### src/rtl/flash_ctrl_param.sv
// Parallel NOR flash controller: word reads and single-location programming with
// internally generated bus timing, STS polling with timeout, and a split data bus.
module flash_ctrl_param #(
   parameter int          AW      = 24,
   parameter int          DW      = 8,
   parameter int          T_ACC   = 5,
   parameter int          T_WP    = 4,
   parameter logic [19:0] TIMEOUT = 20'd500000
) (
   input  logic          CLK_50MHZ,
   input  logic          RST,
   input  logic [AW-1:0] addr,
   input  logic [DW-1:0] data,
   input  logic          direction_rw,
   input  logic          fb_action,
   output logic [DW-1:0] rdata,
   output logic          busy,
   output logic          done,
   output logic          err,
   output logic          NF_CE,
   output logic          NF_OE,
   output logic          NF_WE,
   output logic          NF_RP,
   output logic          NF_WP,
   output logic          NF_BYTE,
   input  logic          NF_STS,
   output logic [AW-1:0] NF_A,
   output logic [DW-1:0] NF_D_OUT,
   input  logic [DW-1:0] NF_D_IN,
   output logic          NF_D_OE,
   output logic [3:0]    dbg_state
);

   // Handshake: fb_action is a single-clock request, accepted only when the FSM is
   // idle and the reset-recovery count has expired; busy rises the next clock and
   // falls the clock after the one-clock done pulse. Requests at other times are dropped.

   typedef enum logic [3:0] {
      S_IDLE,
      S_RD_SETUP,
      S_RD_WAIT,
      S_RD_END,
      S_WR_SETUP,
      S_WR_PULSE,
      S_WR_HOLD,
      S_POLL,
      S_PG_END
   } state_t;

   typedef enum logic [1:0] {
      PH_CMD_SETUP,
      PH_CMD_DATA,
      PH_READARRAY
   } phase_t;

   localparam int TMAX = (T_ACC > T_WP) ? T_ACC : T_WP;
   localparam int TCW  = $clog2(TMAX + 1);

   localparam logic [DW-1:0] CMD_PROGRAM    = DW'(8'h40);
   localparam logic [DW-1:0] CMD_READ_ARRAY = DW'(8'hFF);

   // NF_RP rises on the first clock; the following 4 clocks are recovery time.
   localparam logic [2:0] RP_RECOVERY = 3'd5;

   state_t          state;
   phase_t          phase;
   logic [TCW-1:0]  tcnt;
   logic [19:0]     poll_cnt;
   logic [2:0]      rec_cnt;
   logic [DW-1:0]   lat_data;

   assign NF_WP     = 1'b1;
   assign NF_BYTE   = (DW == 16);
   assign dbg_state = state;

   always_ff @(posedge CLK_50MHZ or negedge RST) begin
      if (!RST) begin
         state    <= S_IDLE;
         phase    <= PH_CMD_SETUP;
         tcnt     <= '0;
         poll_cnt <= '0;
         rec_cnt  <= RP_RECOVERY;
         lat_data <= '0;
         rdata    <= '0;
         busy     <= 1'b0;
         done     <= 1'b0;
         err      <= 1'b0;
         NF_CE    <= 1'b1;
         NF_OE    <= 1'b1;
         NF_WE    <= 1'b1;
         NF_RP    <= 1'b0;
         NF_A     <= '0;
         NF_D_OUT <= '0;
         NF_D_OE  <= 1'b0;
      end else begin
         NF_RP <= 1'b1;
         done  <= 1'b0;
         if (rec_cnt != 3'd0) rec_cnt <= rec_cnt - 3'd1;

         case (state)
            S_IDLE: begin
               if (fb_action && rec_cnt == 3'd0) begin
                  lat_data <= data;
                  err      <= 1'b0;
                  busy     <= 1'b1;
                  NF_A     <= addr;
                  NF_CE    <= 1'b0;
                  if (direction_rw) begin
                     phase    <= PH_CMD_SETUP;
                     NF_D_OUT <= CMD_PROGRAM;
                     NF_D_OE  <= 1'b1;
                     state    <= S_WR_SETUP;
                  end else begin
                     state <= S_RD_SETUP;
                  end
               end
            end

            S_RD_SETUP: begin
               NF_OE <= 1'b0;
               tcnt  <= TCW'(T_ACC - 1);
               state <= S_RD_WAIT;
            end

            S_RD_WAIT: begin
               if (tcnt == '0) begin
                  rdata <= NF_D_IN;
                  NF_OE <= 1'b1;
                  NF_CE <= 1'b1;
                  done  <= 1'b1;
                  state <= S_RD_END;
               end else begin
                  tcnt <= tcnt - TCW'(1);
               end
            end

            S_RD_END: begin
               busy  <= 1'b0;
               state <= S_IDLE;
            end

            S_WR_SETUP: begin
               NF_WE <= 1'b0;
               tcnt  <= TCW'(T_WP - 1);
               state <= S_WR_PULSE;
            end

            S_WR_PULSE: begin
               if (tcnt == '0) begin
                  NF_WE <= 1'b1;
                  NF_CE <= 1'b1;
                  state <= S_WR_HOLD;
               end else begin
                  tcnt <= tcnt - TCW'(1);
               end
            end

            // Data stays driven through the hold clock, then the bus is released
            // unless another write cycle follows immediately.
            S_WR_HOLD: begin
               NF_D_OE <= 1'b0;
               case (phase)
                  PH_CMD_SETUP: begin
                     phase    <= PH_CMD_DATA;
                     NF_D_OUT <= lat_data;
                     NF_D_OE  <= 1'b1;
                     NF_CE    <= 1'b0;
                     state    <= S_WR_SETUP;
                  end
                  PH_CMD_DATA: begin
                     poll_cnt <= '0;
                     state    <= S_POLL;
                  end
                  default: begin
                     done  <= 1'b1;
                     state <= S_PG_END;
                  end
               endcase
            end

            // The first two poll clocks ignore STS while the device asserts busy.
            S_POLL: begin
               if ((poll_cnt >= 20'd2) && NF_STS) begin
                  phase    <= PH_READARRAY;
                  NF_D_OUT <= CMD_READ_ARRAY;
                  NF_D_OE  <= 1'b1;
                  NF_CE    <= 1'b0;
                  state    <= S_WR_SETUP;
               end else if (poll_cnt == TIMEOUT - 20'd1) begin
                  err      <= 1'b1;
                  phase    <= PH_READARRAY;
                  NF_D_OUT <= CMD_READ_ARRAY;
                  NF_D_OE  <= 1'b1;
                  NF_CE    <= 1'b0;
                  state    <= S_WR_SETUP;
               end else begin
                  poll_cnt <= poll_cnt + 20'd1;
               end
            end

            S_PG_END: begin
               busy  <= 1'b0;
               state <= S_IDLE;
            end

            default: state <= S_IDLE;
         endcase
      end
   end

endmodule

### config.mk
export PLATFORM = ihp-sg13g2
export DESIGN_NAME = flash_ctrl_param
export DESIGN_NICKNAME = d
export VERILOG_FILES = /design/src/rtl/flash_ctrl_param.sv
export SDC_FILE = /design/constraint.sdc
export NUM_CORES = 1
export LEC_CHECK = 0
export BUFFER_PORTS_ARGS = -buffer_cell sg13g2_buf_4
export CAP_MARGIN = 20
export CORE_ASPECT_RATIO = 0.7
export CORE_MARGIN = 20
export CORE_UTILIZATION = 40
export DETAILED_ROUTE_END_ITERATION = 8
export GPL_TIMING_DRIVEN = 0
export HOLD_SLACK_MARGIN = 0.03
export PLACE_DENSITY = 0.63
export SETUP_SLACK_MARGIN = 0.05
export SYNTH_ARGS = -nofsm -noshare
export SYNTH_HDL_FRONTEND = slang
export SYNTH_SLANG_ARGS = --single-unit
export TNS_END_PERCENT = 10
### constraint.sdc
create_clock -name CLK_50MHZ -period 3.7 [get_ports CLK_50MHZ]
set_clock_uncertainty 0.15 [all_clocks]
set_input_delay 0.185 -clock CLK_50MHZ [delete_from_list [all_inputs] [get_ports CLK_50MHZ]]
set_output_delay 0.185 -clock CLK_50MHZ [all_outputs]
set_load 0.005 [all_outputs]
==> reports/metrics.yaml, run 1 <==
timing.final.ws_setup_ns: 1.54
drt-pass1-iter-count: 4
drv_fanout: 1
report.final.setup_viol: 0
wl_metal3_mm: 7.89
maxCapViolCount: 0
synth_area_leaders: "dfrbpq_1 55%, mux2_1 11%, o21ai_1 3.7%"
drc: 0
post-place-ws_ns: 1.56
start_util_pct: 41.3
grt_antenna_before_repair: 0
hold_class: "in2async"
slew-limit-headroom_pct: 85.9
hpwl_mm: 12.9
wl_metal4_um: 315
die_h_um: 157
drive_gt1_share_pct: 23.3
die-area_um2: 32400
grt_pass1_wl_mm: 27.0
multi_input_area_um2: 3090
core.rowCount: 30
htree_levels: 4
tritoncts: "built"
synth_area_um2: 7800
clk_path_buf_depth: 2
synth_commonest_cells: "88 x dfrbpq_1, 48 x mux2_1, 32 x o21ai_1"
yosysMostFrequentCell: "dfrbpq_1"
maxSlewViolCount: 0
worstSetupPathType: "reg2reg"
worstMarginPinSlew_ns: 0.353
yosysUniqueCellTypes: 36
io_buffers: 96
crit_chain: "buf_8, buf_1, and2_1, and2_1, o21ai_1, buf_4, buf_1, a21oi_2, buf_8, buf_1, nand4_1, mux2_1"
status: "finished with violations"
die-width_um: 207
crit_arrival_ns: 2.18
ys.flop_type: "dfrbpq_1"
violations: "fanout limit"
setup_tns_ns: 0
synth-seq-area-share_pct: 55.3
metal2_length_mm: 9.07
endpoint_kind: "register"
clock-sinks: 88
min_period_ns: 2.16
yosys.area.top_type_share_pct: 55.3
gp_congestion: 0.528
cts_root_buffer: "buf_8"
grt_usage_pct: 7.39
vias_per_cell: 6.01
clk_latency_ns: 0.30
syn_inst: 409
grt_overflow: 0
wire_per_inst_um: 28.6
max_freq_mhz: 463
worst-path-max-fanout: 8
core_region_area_um2: 18900
grt_max_degree: 17
vias: 3636
yosys_warnings: 1
cts_made_buffers: 17
worst_path_max_delay_cell: "dfrbpq_1"
startpoint_type: "register"
tapCellCount: 0
report.power.total_mw: 4.09
postRouteAntennaNets: 0
powerDensity_nw_per_um2: 375
critPathMostFrequentCell: "buf_1"
grt_pass1_vias: 3960
pin_count: 99
routed_wl_mm: 17.3
critPathRequiredTime_ns: 3.72
regArea_um2: 4310
diodes: 0
rsz0062_at_grt: "false"
synth_area_leader_cell: "dfrbpq_1"
utilization_pct: 57.8
p_leak_nw: 597
num-nets-final: 644
avgSynthCellArea_um2: 19.1
hold_viol: 0
vdd_drop_max_mv: 12.0
ys_ff_latch: 88
cts_setup_buffers: 0
syn_to_final_growth_pct: 39.9
clk_pin_slew_ns: 0.03
fillerInstances: 959
finalCritPeriodShare_pct: 58.3
slowest_delay_ns: 0.20
drt_iter0_drc: 177
-- cell families after synthesis --
family	count (synthesis)	synth area share, %
mux	48	11.2
simple gates	146	17.6
xor+xnor	6	1.12
other cells	2	0.186
compound gates	72	9.72
flops	88	55.3
buf+inv	47	4.89
-- power by group --
| group | internal, mW | switching, mW |
|---|---|---|
| Sequential | 1.78 | 0.159 |
| Clock | 0.653 | 0.297 |
| Combinational | 0.684 | 0.514 |
-- layout make-up --
class,count,share of cell area (%)
buffer,21,2.20
clock buffer,17,6.87
clock inverter,8,0.399
inverter,26,1.30
multi-input combinational,272,28.3
sequential,88,39.5
tie,3,0.200
timing repair buffer,170,21.2
-- final timing paths --
kind	slack, ns	end	from	cells past startpoint
max	1.54	poll_cnt[16]$_DFFE_PN0P_	dbg_state[1]$_DFFE_PN0P_	12
min	0.07	poll_cnt[9]$_DFFE_PN0P_	RST	2
max reg2reg	1.54	poll_cnt[16]$_DFFE_PN0P_	dbg_state[1]$_DFFE_PN0P_	12
min reg2reg	0.14	NF_CE$_DFFE_PN1P_	NF_CE$_DFFE_PN1P_	2
max in group asynchronous	2.65	rdata[3]$_DFFE_PN0P_	RST	4
min in group CLK_50MHZ	0.08	busy$_DFFE_PN0P_	fb_action	4
-- through the flow --
step | cell area (µm²) | cells | hold slack, ns
final | 10900 | 605 | 0.0653
after CTS | 10900 | 605 | 0.0508
after global placement | 9200 | 506 | 0.122
after detailed placement | 9430 | 538 | 0.133
after floorplan | 7810 | 410 | 0.109
after global routing | 10900 | 605 | 0.0383
-- sequential cells by signal, indices dropped and copies added, names as in the netlist, 2 cells and up --
register / flops
rdata: 8
lat_data: 8
NF_A: 24
NF_D_OUT: 8
dbg_state: 4
tcnt: 3
poll_cnt: 20
phase: 2
rec_cnt: 3
-- layer usage --
| metal | vias up | part of all wire, % | track usage [%] |
|---|---|---|---|
| Metal5 | - | 0.075 | 0 |
| Metal1 | 1872 | - | - |
| Metal3 | 82 | 46 | 12.0 |
| Metal2 | 1680 | 52 | 18.2 |
| Metal4 | 2 | 1.8 | 0 |
-- placed cells by master, fill, tap and decap left out, types with 3 or more instances in the layout --
| cell type | count |
|---|---|
| a22oi_1 | 7 |
| nand2_1 | 19 |
| a21o_1 | 6 |
| buf_16 | 16 |
| mux2_1 | 48 |
| inv_1 | 34 |
| dlygate4sd3_1 | 42 |
| nand2b_1 | 13 |
| nand4_1 | 14 |
| buf_8 | 5 |
| and4_1 | 5 |
| buf_4 | 99 |
| buf_1 | 46 |
| dfrbpq_1 | 88 |
| a21oi_2 | 10 |
| o21ai_1 | 32 |
| nor2_1 | 29 |
| nand3b_1 | 3 |
| nor3_1 | 9 |
| xnor2_1 | 6 |
| nand3_1 | 11 |
| and2_1 | 15 |
| a21oi_1 | 14 |
| nor3_2 | 3 |
| nor2b_1 | 9 |
| or3_1 | 3 |
-- critical path, delay by kind of cell, from the launching register on --
kind                   cells  cell delay (ns)
AOI/OAI and AO/OA          2             0.21
muxes                      1             0.17
buffers and inverters      6             0.75
DFF                        1             0.20
and+or+nand+nor            3             0.54
-- timing repair --
item	in CTS	in global routing
endpoints found under the hold margin	42	0
resized for setup	0	0
setup endpoints to repair	0	0
hold buffers	42	0
No activity file was read; power rests on OpenSTA's default activity.
==> inputs of run 2 (changes only) <==
==> constraint.sdc (replaced) <==
create_clock -name CLK_50MHZ -period 2.2 [get_ports CLK_50MHZ]
set_clock_uncertainty 0.15 [all_clocks]
set_input_delay 0.11 -clock CLK_50MHZ [delete_from_list [all_inputs] [get_ports CLK_50MHZ]]
set_output_delay 0.11 -clock CLK_50MHZ [all_outputs]
set_load 0.005 [all_outputs]
==> reports/metrics.yaml, run 2 (synthesis gave the netlist of run 1 again) <==
postRouteAntennaNets: 0
multi_input_area_um2: 3100
worstMarginPinSlew_ns: 0.355
most-common-layout-cells: "99 x buf_4, 88 x dfrbpq_1, 48 x mux2_1"
clock-sinks: 88
wl_metal4_um: 361
critPathRequiredTime_ns: 2.22
startpoint_type: "register"
io_buffers: 96
rr_endpoint: "poll_cnt[16]$_DFFE_PN0P_"
final_cells: 607
vias: 3652
tapCellCount: 0
largest_register_ffs: 24
setup_tns_ns: 0
crit_arrival_ns: 2.02
diodes: 0
num-nets-final: 646
grt_usage_pct: 7.40
clk_pin_slew_ns: 0.03
rsz0062_at_grt: "true"
grt_antenna_before_repair: 0
final_common_cell: "buf_4"
fillerInstances: 961
drt_iter0_drc: 167
regToRegStartpoint: "dbg_state[1]$_DFFE_PN0P_"
cts_made_buffers: 17
wire_per_inst_um: 28.6
regArea_um2: 4310
min_period_ns: 2.00
violations: "fanout limit"
metal2_length_mm: 9.04
pin_count: 99
maxCapViolCount: 0
htree_levels: 4
die_h_um: 157
drc: 0
grt_overflow: 0
worst-path-max-fanout: 8
drt-pass1-iter-count: 4
clk_path_buf_depth: 2
drv_fanout: 1
rr_worst_depth: 12
report.final.setup_viol: 0
vdd_drop_max_mv: 20.2
routed_wl_mm: 17.3
hold_viol: 0
drive_gt1_share_pct: 24.2
tritoncts: "built"
min_to: "NF_CE$_DFFE_PN1P_"
grt_pass1_vias: 3969
hold_class: "reg2reg"
cts_root_buffer: "buf_8"
wl_metal3_mm: 7.95
metal4_usage_pct: 0
max_freq_mhz: 500
grt_pass1_wl_mm: 27.0
finalCritPeriodShare_pct: 90.8
grt_util_metal3_pct: 12.0
grt_max_degree: 17
p_leak_nw: 594
endpoint_kind: "register"
die-area_um2: 32400
vias_per_cell: 6.02
hpwl_mm: 12.9
maxSlewViolCount: 0
rrSetupSlack_ns: 0.20
core_region_area_um2: 18900
die-width_um: 207
syn_to_final_growth_pct: 40.6
largest_registers: "NF_A x24, poll_cnt x20"
gp_congestion: 0.528
powerDensity_nw_per_um2: 629
busiest_layer: "Metal2"
hold_path_depth: 2
slew-limit-headroom_pct: 85.8
core.rowCount: 30
top_register: "NF_A"
start_util_pct: 41.3
placed_cells: 538
worstSetupPathType: "reg2reg"
grt_util_metal2_pct: 18.3
status: "finished with violations"
clk_latency_ns: 0.30
min_from: "NF_CE$_DFFE_PN1P_"
==> run 2: report_power, final <==
part	switching (mW)	internal (mW)
logic	0.864	1.16
clock network	0.499	1.10
registers	0.269	3.00
==> run 2: metal layers <==
metal	part of all wire, %	vias up
Metal5	0	-
Metal4	2.1	0
Metal1	-	1881
Metal2	52	1694
Metal3	46	77
==> run 2: stage by stage <==
step / worst slack, ns / instance area, µm² / hold slack (ns) / util, % / power (mW)
6_report: 0.202 / 11000 / 0.143 / 58.0 / 6.89
5_1_grt: 0.0415 / 11000 / 0.157 / 58.0 / 7.21
4_1_cts: 0.0329 / 10900 / 0.141 / 57.9 / 6.92
3_5_place_dp: 0.0640 / 9430 / 0.127 / 49.9 / 5.25
3_3_place_gp: 0.474 / 9200 / 0.122 / 48.7 / 5.15
2_1_floorplan: 0.746 / 7810 / 0.0556 / - / 4.27
==> run 2: worst max-delay path, cell delays in order (launching register included) <==
cell	delay, ns
dfrbpq_1	0.20
buf_8	0.08
buf_2	0.12
and2_2	0.15
and2_1	0.16
o21ai_1	0.07
buf_4	0.08
buf_1	0.15
a21oi_2	0.14
buf_8	0.11
buf_2	0.13
nand4_1	0.16
mux2_1	0.17
==> run 2: worst max path at each step <==
stage                                   startpoint  depth (start not counted)                        to
after floorplan            poll_cnt[1]$_DFFE_PN0P_                          9   NF_D_OUT[6]$_DFFE_PN0P_
after detailed placement  dbg_state[1]$_DFFE_PN0P_                         12  poll_cnt[16]$_DFFE_PN0P_
after global routing      dbg_state[1]$_DFFE_PN0P_                         12  poll_cnt[16]$_DFFE_PN0P_
final                     dbg_state[1]$_DFFE_PN0P_                         12  poll_cnt[16]$_DFFE_PN0P_
after global placement    dbg_state[0]$_DFFE_PN0P_                          6      NF_A[22]$_DFFE_PN0P_
after CTS                 dbg_state[1]$_DFFE_PN0P_                         13   NF_D_OUT[6]$_DFFE_PN0P_
==> run 2: cell type report <==
cell class / count / share of cell area (%)
buffer: 21 / 2.18
inverter: 26 / 1.29
tie: 3 / 0.199
multi-input combinational: 272 / 28.3
clock inverter: 8 / 0.397
clock buffer: 17 / 6.84
timing repair buffer: 172 / 21.4
sequential: 88 / 39.3
==> run 2: repair_timing <==
action / 4_1_cts / 5_1_grt
setup endpoints to repair: 7 / 11
gates cloned: 0 / 0
setup buffers: 0 / 0
hold endpoints to repair: 48 / 0
hold buffers: 44 / 0
gates resized for setup: 1 / 5
==> inputs of run 3 (changes only) <==
--- a/config.mk
+++ b/config.mk
@@ -8,12 +8,12 @@
 export BUFFER_PORTS_ARGS = -buffer_cell sg13g2_buf_4
 export CAP_MARGIN = 20
 export CORE_ASPECT_RATIO = 0.7
-export CORE_MARGIN = 20
-export CORE_UTILIZATION = 40
+export CORE_MARGIN = 25
+export CORE_UTILIZATION = 45
 export DETAILED_ROUTE_END_ITERATION = 8
 export GPL_TIMING_DRIVEN = 0
 export HOLD_SLACK_MARGIN = 0.03
-export PLACE_DENSITY = 0.63
+export PLACE_DENSITY = 0.7
 export SETUP_SLACK_MARGIN = 0.05
 export SYNTH_ARGS = -nofsm -noshare
 export SYNTH_HDL_FRONTEND = slang
==> reports/metrics.yaml, run 3 (synthesis gave the netlist of run 1 again) <==
crit_arrival_ns: 2.03
grt_pass1_vias: 3999
core.rowCount: 28
vias: 3704
fillerInstances: 736
drt-pass1-iter-count: 4
p_leak_nw: 460
final_common_cell: "buf_4"
finalCritPeriodShare_pct: 91.6
p_seq_share_pct: 47.1
clk_latency_ns: 0.29
clock-sinks: 88
report.final.setup_viol: 0
maxCapViolCount: 0
die-width_um: 207
grt_max_degree: 17
pin_count: 99
die_h_um: 160
metal2_length_mm: 9.48
powerDensity_nw_per_um2: 634
cts_root_buffer: "buf_8"
die-area_um2: 33200
min_period_ns: 2.01
tritoncts: "built"
slew-limit-headroom_pct: 84.6
rrSetupSlack_ns: 0.19
dpl_cell_area_um2: 9430
p_switching_mw: 1.68
critPathMostFrequentCell: "buf_8"
grt_antenna_before_repair: 0
grt_usage_pct: 7.58
startpoint_type: "register"
top_layer: "Metal5"
clk_path_buf_depth: 2
rsz0062_at_grt: "false"
slowest_delay_ns: 0.29
drc: 0
core_region_area_um2: 16600
path_buf_inv: 5
clk_pin_slew_ns: 0.03
final_cells: 606
grt_overflow: 0
drive_gt1_share_pct: 23.9
postRouteAntennaNets: 0
tapCellCount: 0
cpLargestDelayFamily: "buffers and inverters"
top_register: "NF_A"
io_buffers: 96
wl_metal3_mm: 8.13
max_freq_mhz: 496
comb_power_share_pct: 29.8
worst-path-max-fanout: 8
swShare_pct: 24.2
p_clk_share_pct: 23.2
htree_levels: 4
final_area_um2: 10900
routed_wl_mm: 18.1
drv_fanout: 1
setup_tns_ns: 0
drt_iter0_drc: 154
status: "finished with violations"
num-nets-final: 645
worstSetupPathType: "reg2reg"
hold_class: "in2async"
violations: "fanout limit"
syn_to_final_growth_pct: 40.2
whs_ns: 0.0683
maxSlewViolCount: 0
largest_register_ffs: 24
vdd_drop_max_mv: 12.0
wl_metal4_um: 430
diodes: 0
placed_cells: 538
vias_per_cell: 6.11
intPower_mw: 5.26
gp_congestion: 0.548
start_util_pct: 47.1
cts_made_buffers: 17
worstMarginPinSlew_ns: 0.386
hpwl_mm: 13.7
worst_path_max_delay_cell: "nor4_1"
critPathRequiredTime_ns: 2.21
wire_per_inst_um: 29.8
hold_viol: 0
crit_chain: "nor4_1, nand3_1, o21ai_1, buf_4, buf_1, a21o_2, buf_8, nand2b_2, buf_8, buf_2, a22oi_1"
utilization_pct: 66.0
most-common-layout-cells: "99 x buf_4, 88 x dfrbpq_1, 48 x mux2_1"
endpoint_kind: "register"
grt_pass1_wl_mm: 28.5
cts_setup_buffers: 0
largest_registers: "NF_A x24, poll_cnt x20"
## run 3: cell count changes in the layout (fill, tap and decap cells not counted)
cell,before,now
buf_1,42,43
buf_2,4,3
dlygate4sd3_1,44,43
nor4_1,1,2
nor4_2,2,1
## run 3: final cells by class
class	instances	area (µm²)	area share [%]
buffer	21	240	2.19
clock buffer	17	749	6.85
clock inverter	8	43.5	0.398
inverter	26	142	1.29
multi-input combinational	272	3090	28.3
sequential	88	4310	39.4
tie	3	21.8	0.199
timing repair buffer	171	2330	21.3
## run 3: layer usage
layer | GRT usage [%] | vias to the layer above
Metal1 | - | 1870
Metal4 | 0.171 | 2
Metal3 | 12.3 | 80
Metal2 | 18.4 | 1752
Metal5 | 0 | -
## run 3: final timing paths
check | from | end | cells past startpoint
min | RST | poll_cnt[9]$_DFFE_PN0P_ | 2
min reg2reg | NF_D_OUT[6]$_DFFE_PN0P_ | NF_D_OUT[6]$_DFFE_PN0P_ | 2
max reg2reg | poll_cnt[9]$_DFFE_PN0P_ | NF_D_OUT[6]$_DFFE_PN0P_ | 11
max | poll_cnt[9]$_DFFE_PN0P_ | NF_D_OUT[6]$_DFFE_PN0P_ | 11
max in group asynchronous | RST | poll_cnt[17]$_DFFE_PN0P_ | 4
min in group CLK_50MHZ | NF_D_OUT[6]$_DFFE_PN0P_ | NF_D_OUT[6]$_DFFE_PN0P_ | 2
## run 3: metrics by stage
step           power [mW]  setup WS (ns)
2_1_floorplan        4.27          0.746
3_5_place_dp         5.27         0.0627
6_report             6.93          0.186
3_3_place_gp         5.16          0.487
4_1_cts              6.94         0.0562
5_1_grt              7.26         0.0554
## run 3: power by group through the flow
stage / logic, mW / registers, mW / clock network (mW)
5_1_grt: 2.26 / 3.32 / 1.69
4_1_cts: 2.06 / 3.26 / 1.62
3_3_place_gp: 1.90 / 3.25 / 0
6_report: 2.06 / 3.26 / 1.61
3_5_place_dp: 2.00 / 3.27 / 0
2_1_floorplan: 1.05 / 3.22 / 0
## run 3: timing repair
| action | in CTS | in global routing |
|---|---|---|
| resized for setup | 1 | 3 |
| hold buffers | 43 | 0 |
| endpoints found under the setup margin | 2 | 10 |
| hold endpoints to repair | 44 | 0 |
